### config.mk
export PLATFORM = ihp-sg13g2
export DESIGN_NAME = serial_alu_sequencer
export DESIGN_NICKNAME = d
export VERILOG_FILES = /design/src/rtl/serial_alu_sequencer.sv
export SDC_FILE = /design/constraint.sdc
export NUM_CORES = 1
export LEC_CHECK = 0
export ABC_AREA = 1
export BUFFER_PORTS_ARGS = -buffer_cell sg13g2_buf_4
export CAP_MARGIN = 30
export CORE_ASPECT_RATIO = 2
export CORE_MARGIN = 24
export CORE_UTILIZATION = 49
export CTS_CLUSTER_DIAMETER = 120
export DETAILED_ROUTE_END_ITERATION = 16
export PLACE_DENSITY = 0.74
export SYNTH_ARGS = -nofsm -noshare
export SYNTH_HDL_FRONTEND = slang
export SYNTH_SLANG_ARGS = --single-unit
### constraint.sdc
create_clock -name clk -period 1.3 [get_ports clk]
set_input_delay 0.195 -clock clk [delete_from_list [all_inputs] [get_ports clk]]
set_output_delay 0.195 -clock clk [all_outputs]
set_load 0.02 [all_outputs]
### src/rtl/serial_alu_sequencer.sv
`default_nettype none
// ============================================================================
// Module   : serial_alu_sequencer
// Brief    : Bit-serial controller for a 1-bit adder/B-select segment;
//            assembles a WIDTH-bit result LSB first and maintains CF/ZF/NF/VF.
// Revision : 1.0 - initial release
// ============================================================================
module serial_alu_sequencer #(
    parameter int WIDTH = 8
) (
    input  logic             clk,
    input  logic             rst_n,
    input  logic             start,
    input  logic [2:0]       op,
    input  logic [WIDTH-1:0] a_i,
    input  logic [WIDTH-1:0] b_i,
    output logic             seg_a,
    output logic             seg_b,
    output logic             seg_cin,
    output logic [1:0]       seg_s,
    input  logic             seg_d,
    input  logic             seg_cout,
    output logic             busy,
    output logic             done,
    output logic [WIDTH-1:0] result_o,
    output logic             cf_o,
    output logic             zf_o,
    output logic             nf_o,
    output logic             vf_o
);

    localparam int                CNT_W  = $clog2(WIDTH);
    localparam logic [CNT_W-1:0]  c_LAST = CNT_W'(WIDTH - 1);

    localparam logic [2:0] c_OP_ADD = 3'b000;
    localparam logic [2:0] c_OP_ADC = 3'b001;
    localparam logic [2:0] c_OP_SUB = 3'b010;
    localparam logic [2:0] c_OP_SBB = 3'b011;
    localparam logic [2:0] c_OP_TFA = 3'b100;
    localparam logic [2:0] c_OP_INC = 3'b101;
    localparam logic [2:0] c_OP_DEC = 3'b110;
    localparam logic [2:0] c_OP_CMP = 3'b111;

    typedef enum logic [1:0] {
        S_IDLE = 2'b00,
        S_RUN  = 2'b01,
        S_DONE = 2'b10
    } state_t;

    state_t           r_state;
    state_t           w_next_state;
    logic [WIDTH-1:0] r_a;
    logic [WIDTH-1:0] r_b;
    logic [WIDTH-1:0] r_res;
    logic [2:0]       r_op;
    logic             r_cin0;
    logic             r_carry;
    logic [CNT_W-1:0] r_cnt;
    logic             w_cin0;
    logic [1:0]       w_sel;
    logic [WIDTH-1:0] w_word;

    // Bit-0 carry-in chosen from the incoming op at start time
    always_comb begin
        w_cin0 = 1'b0;
        case (op)
            c_OP_ADC, c_OP_SBB:           w_cin0 = cf_o;
            c_OP_SUB, c_OP_CMP, c_OP_INC: w_cin0 = 1'b1;
            default:                      w_cin0 = 1'b0;
        endcase
    end

    always_comb begin
        w_sel = 2'b00;
        case (r_op)
            c_OP_ADD, c_OP_ADC:           w_sel = 2'b00;
            c_OP_SUB, c_OP_SBB, c_OP_CMP: w_sel = 2'b01;
            c_OP_TFA, c_OP_INC:           w_sel = 2'b10;
            c_OP_DEC:                     w_sel = 2'b11;
            default:                      w_sel = 2'b00;
        endcase
    end

    assign w_word = {seg_d, r_res[WIDTH-1:1]};

    always_comb begin
        w_next_state = r_state;
        seg_a        = 1'b0;
        seg_b        = 1'b0;
        seg_cin      = 1'b0;
        seg_s        = 2'b00;
        busy         = 1'b0;
        done         = 1'b0;
        case (r_state)
            S_IDLE: begin
                if (start) w_next_state = S_RUN;
            end
            S_RUN: begin
                busy    = 1'b1;
                seg_a   = r_a[0];
                seg_b   = r_b[0];
                seg_s   = w_sel;
                seg_cin = (r_cnt == '0) ? r_cin0 : r_carry;
                if (r_cnt == c_LAST) w_next_state = S_DONE;
            end
            S_DONE: begin
                busy         = 1'b1;
                done         = 1'b1;
                w_next_state = S_IDLE;
            end
            default: w_next_state = S_IDLE;
        endcase
    end

    always_ff @(posedge clk) begin
        if (!rst_n) begin
            r_state  <= S_IDLE;
            r_a      <= '0;
            r_b      <= '0;
            r_res    <= '0;
            r_op     <= '0;
            r_cin0   <= 1'b0;
            r_carry  <= 1'b0;
            r_cnt    <= '0;
            result_o <= '0;
            cf_o     <= 1'b0;
            zf_o     <= 1'b0;
            nf_o     <= 1'b0;
            vf_o     <= 1'b0;
        end else begin
            r_state <= w_next_state;
            case (r_state)
                S_IDLE: begin
                    if (start) begin
                        r_a    <= a_i;
                        r_b    <= b_i;
                        r_op   <= op;
                        r_cin0 <= w_cin0;
                        r_cnt  <= '0;
                    end
                end
                S_RUN: begin
                    r_res   <= w_word;
                    r_a     <= r_a >> 1;
                    r_b     <= r_b >> 1;
                    r_carry <= seg_cout;
                    r_cnt   <= r_cnt + 1'b1;
                    // Last bit: seg_cin is the carry into the MSB, seg_cout the final carry
                    if (r_cnt == c_LAST) begin
                        if (r_op != c_OP_CMP) result_o <= w_word;
                        cf_o <= seg_cout;
                        zf_o <= (w_word == '0);
                        nf_o <= seg_d;
                        vf_o <= seg_cin ^ seg_cout;
                    end
                end
                default: ;
            endcase
        end
    end

endmodule
`default_nettype wire

==> results_dict.tcl, run 1 <==
set metrics [dict create \
    outcome "finished clean" \
    stdcell_count 330 \
    period_share_pct 91.60 \
    fin_skew_ns 0.004215 \
    worstReg2RegEnd "result_o[0]" \
    antennaDiodeCount 0 \
    finalHoldViolCount 0 \
    synth_top_cell_by_area "dfrbpq_1" \
    yosysSeqAreaShare_pct 59.67 \
    worst_pin_slew_ns 0.1955 \
    cellLeakagePower_uw 0.1859 \
    overflow 0 \
    io_pins 43 \
    syn_inst 227 \
    coreArea_um2 7548 \
    ys_warn_count 1 \
    critPathMaxStageDelay_ns 0.22 \
    synth_flop_cell "dfrbpq_1" \
    cpMaxStageDelayCell "dfrbpq_1" \
    drive_gt1_share_pct 17.88 \
    clk_pin_slew_worst_paths_ns 0.05 \
    cp_data_required_time_ns 1.11 \
    placedCellCount 320 \
    syn_to_final_growth_pct 28.54 \
    crit_fanout 8 \
    fanout_violations 0 \
    drt_iter0_markers 121 \
    r2r_slack_ns 0.17 \
    drv_slew 0 \
    max_freq_mhz 839.8 \
    crit_start "r_state[0]" \
    power_density_nw_per_um2 569.4 \
    rsz0062_at_grt "false" \
    wl_per_cell_um 22.09 \
    chipHeight_um 173.5 \
    multi_input_area_um2 1285 \
    nets 355 \
    tap_cells 0 \
    wl_um 7290 \
    crit_chain "inv_2 > nor2_2 > buf_4 > inv_2 > nor2b_1 > buf_4" \
    clk_latency_ns 0.23 \
    fin_crit_ns 1.191 \
    crit_arrival_ns 1.00 \
    cts_setup_buffers 0 \
    synthesis.area_um2 3859 \
    die_area_um2 19220 \
    die_x_um 110.8 \
    grt_pass1_wl_um 11660 \
    post-synth-top-count-cell "dfrbpq_1" \
    netlist.area_leader.share_pct 59.67 \
    maxCapViolCount 0 \
    cts_tree "done" \
    ys_seq_elements 47 \
    place_hpwl_um 5845 \
    clk_path_buf_depth 2 \
    crit_end "seg_s[1]" \
    initial_core_util_pct 51.13 \
    rows 32 \
    placed_area_um2 4812 \
    via_per_inst 5.324 \
    fillers 397 \
    portBuffers 42 \
    metal4_wirelength_um 39 \
    grt_usage_pct 5.620 \
    clock_sinks 47 \
    crit_type "reg2out" \
    dr.pass1.iters 4 \
    worst_setup_path_start_kind "register" \
    cts_buffers 9 \
    hold_class "in2reg" \
    setup_viol 0 \
    reg2regPathDepth 7 \
    irDropWorstVdd_uv 4454 \
    num_vias 1757 \
    ctsRootBufferMaster "buf_4" \
    synth_area_leaders "dfrbpq_1, o21ai_1, a21oi_1" \
    synth_commonest_cells "dfrbpq_1, nor2_1, inv_1, o21ai_1, a21oi_1" \
    grt_max_degree 9 \
    setup_total_negative_slack_ns 0 \
    drt-metal2-wl_um 4613 \
    r2r-start "r_cnt[0]" \
    grt_pass1_vias 1829 \
    antenna_found_initial 0 \
    postRouteAntennaNets 0 \
    drc_errors 0 \
    metal3WireLength_um 2637 \
    h-tree-depth 3 \
    final_cell_area_um2 4961 \
    synth_cell_types 22 \
    slew_headroom_pct 92.20 \
    postSynthAreaPerCell_um2 17.00 \
    top_layer_used "Metal4" \
    regArea_um2 2302 \
    place.gp.congestion 0.4860 \
    cp-end-kind "output port" \
]
[logic make-up (layout without fill, tap and decap cells)]
group / count (synthesis) / in the layout / synth area share, %
AO/OA/AOI/OAI: 67 / 67 / 17.62
buffers and inverters: 39 / 96 / 6.959
flip-flops: 47 / 47 / 59.67
other: 1 / 47 / 0.1881
AND/OR/NAND/NOR: 73 / 73 / 15.56
[stage by stage]
| stage | power (uW) | hold slack, ns | setup WS, ns | util (%) |
|---|---|---|---|---|
| 2_1_floorplan | 2191 | 0.2697 | 0.3379 | - |
| 3_5_place_dp | 2281 | 0.2878 | 0.1859 | 63.75 |
| 4_1_cts | 2838 | 0.1299 | 0.05649 | 65.60 |
| 3_3_place_gp | 2277 | 0.2800 | 0.2098 | 63.75 |
| 6_report | 2824 | 0.1407 | 0.1092 | 65.72 |
| 5_1_grt | 2925 | 0.1365 | 0.005839 | 65.72 |
[flip-flops by register name, indices dropped and copies added, names as in the netlist, 2 cells and up]
register / cells
r_state: 2
r_a: 8
r_res: 7
r_op: 3
r_cnt: 3
w_sel: 2
r_b: 8
result_o: 8
[critical path: cells and delay by family (launching register included)]
kind | cells | cell delay, ns
flops | 1 | 0.22
buf+inv | 4 | 0.39
simple gates | 2 | 0.16
[repair_timing]
action                                 CTS  global route
setup endpoints to repair                5             5
endpoints found under the hold margin    0             0
hold buffers                             0             0
gates resized for setup                  2             2
[how the worst min path moves through the flow]
stage                        from           to  slack (ns)  cells past startpoint
after floorplan           r_carry      r_carry        0.27                      2
after global placement       nf_o         nf_o        0.28                      2
after detailed placement     nf_o         nf_o        0.29                      2
after CTS                   seg_d  result_o[7]        0.13                      3
after global routing        seg_d  result_o[7]        0.14                      3
final                       seg_d  result_o[7]        0.14                      3
[layout make-up]
class / count / area share (%)
repair buffers: 60 / 15.14
tie cells: 47 / 6.876
inverters: 26 / 2.926
flip-flops and latches: 47 / 46.42
clock inverters: 1 / 0.1097
multi-input cells: 140 / 25.90
clock buffers: 9 / 2.634
[cells in the final DEF (no fill, tap or decap), types with 11 or more instances in the layout]
| cell type | instances |
|---|---|
| buf_1 | 15 |
| tiehi | 47 |
| a21oi_1 | 24 |
| a221oi_1 | 11 |
| inv_1 | 25 |
| nor2_1 | 26 |
| nand2_1 | 15 |
| o21ai_1 | 25 |
| dfrbpq_1 | 47 |
| buf_4 | 52 |
| nor2b_1 | 16 |
[routing by layer]
metal   up-vias  GRT usage (%)
Metal5        -              0
Metal4        0              0
Metal3       15          6.900
Metal2      776          16.73
Metal1      966              -
[power by group]
group          switching, uW  internal [uW]  total, uW
Clock                    306            257        563
Sequential              22.1           2020       2050
Combinational            120           94.7        215
Total                    448           2380       2820
Power figures use the tool's default switching activity.
==> run 2, diff against run 1 <==
- PLACE_DENSITY: 0.74 -> 0.82
==> results_dict.tcl, run 2 (synthesized netlist as in run 1, its figures left out) <==
set metrics [dict create \
    hold_class "in2reg" \
    max_freq_mhz 817.0 \
    clk_path_buf_depth 2 \
    multi_input_area_um2 1281 \
    metal4_wirelength_um 145 \
    worstReg2RegEnd "r_b[0]" \
    postRouteAntennaNets 0 \
    r2r-start "r_state[0]" \
    period_share_pct 94.15 \
    antennaDiodeCount 0 \
    regArea_um2 2302 \
    grt_usage_pct 5.556 \
    place.gp.congestion 0.4801 \
    coreArea_um2 7548 \
    worst_pin_slew_ns 0.2004 \
    min_from "seg_d" \
    worst_setup_path_start_kind "register" \
    fin_crit_ns 1.224 \
    cts_tree "done" \
    drc_errors 0 \
    crit_fanout 6 \
    tap_cells 0 \
    min_delay_worst_endpoint "result_o[7]" \
    clk_pin_slew_worst_paths_ns 0.04 \
    via_per_inst 5.148 \
    num_vias 1704 \
    clock_sinks 47 \
    cp_data_required_time_ns 1.11 \
    wl_um 7287 \
    finalHoldViolCount 0 \
    grt_max_degree 9 \
    fanout_violations 0 \
    drt_iter0_markers 86 \
    cp-end-kind "output port" \
    final_common_cell "buf_4" \
    io_pins 43 \
    maxCapViolCount 0 \
    irDropWorstVdd_uv 4914 \
    clk_latency_ns 0.23 \
    critPathBufInv 3 \
    final_util_pct 65.75 \
    rsz0062_at_grt "true" \
    crit_type "reg2out" \
    cellLeakagePower_uw 0.1830 \
    slew_headroom_pct 92.01 \
    cts_buffers 9 \
    hold_depth 3 \
    wl_per_cell_um 22.02 \
    reg_top3 "r_a x8, r_b x8, result_o x8" \
    crit_family "buffers and inverters" \
    die_area_um2 19220 \
    grt_pass1_wl_um 11500 \
    crit_arrival_ns 1.03 \
    grt_pass1_vias 1758 \
    setup_viol 0 \
    cts_hold_buf 0 \
    die_x_um 110.8 \
    fin_skew_ns 0.002209 \
    drive_gt1_share_pct 17.22 \
    hold_ws_ns 0.1537 \
    reg2regPathDepth 6 \
    dr.pass1.iters 4 \
    r2r_slack_ns 0.21 \
    initial_core_util_pct 51.13 \
    metal3WireLength_um 2575 \
    place_hpwl_um 5888 \
    syn_to_final_growth_pct 28.58 \
    rows 32 \
    layout_common_cells "buf_4, dfrbpq_1, tiehi" \
    cpMaxStageDelayCell "dfrbpq_1" \
    crit_chain "inv_2 > nor2_2 > buf_2 > nand2_1 > nor2b_1 > buf_4" \
    portBuffers 42 \
    nets 356 \
    critPathMaxStageDelay_ns 0.22 \
    drt-metal2-wl_um 4551 \
    power_density_nw_per_um2 568.1 \
    outcome "finished clean" \
    fillers 403 \
    chipHeight_um 173.5 \
    h-tree-depth 3 \
    ctsRootBufferMaster "buf_4" \
    overflow 0 \
    antenna_found_initial 0 \
    drv_slew 0 \
]
-- run 2: per-stage QoR --
stage	worst slack [ns]	power (uW)	std cells	TNS [ns]	area [um^2]
finish	0.07607	2819	331	0	4962
global route	-0.03509	2922	331	-0.07304	4962
CTS	0.002773	2835	331	0	4961
detailed placement	0.2304	2281	321	0	4824
global placement	0.2892	2275	321	0	4824
floorplan	0.3379	2191	273	0	4193
-- run 2: power breakdown --
group          switching [uW]  total (uW)  internal [uW]
Combinational             120         214           93.9
Clock                     302         559            257
Sequential               21.4        2050           2030
-- run 2: worst register-to-register path, stage by stage (launching register included) --
cell,delay (ns)
dfrbpq_1,0.22
inv_2,0.05
nor2_2,0.09
buf_1,0.19
buf_1,0.21
a221oi_1,0.14
nor2_1,0.07
-- run 2: repair_timing --
| item | CTS | global route |
|---|---|---|
| setup endpoints to repair | 0 | 3 |
| resized for setup | 0 | 1 |
| setup buffers | 0 | 0 |
-- run 2: how the worst max path moves through the flow --
stage | startpoint | to | slack (ns) | cells after the start
CTS | r_state[0] | seg_cin | 0.003 | 6
finish | r_state[0] | seg_cin | 0.08 | 6
global placement | r_state[0] | r_b[6] | 0.29 | 6
floorplan | r_state[0] | result_o[2] | 0.34 | 8
detailed placement | r_state[0] | r_b[0] | 0.23 | 6
global route | r_state[0] | seg_cin | -0.04 | 6
-- run 2: layer usage --
metal	vias to the layer above	share of wire, %	track usage, %
Metal5	-	0.19	0
Metal4	2	2.0	0
Metal3	24	35	6.900
Metal2	713	62	16.44
Metal1	965	-	-
-- run 2: cell type report --
class | instances | area share, %
sequential | 47 | 46.40
multi-input combinational | 140 | 25.81
timing repair buffer | 61 | 15.28
tie | 47 | 6.874
inverter | 26 | 2.888
clock buffer | 9 | 2.633
clock inverter | 1 | 0.1097
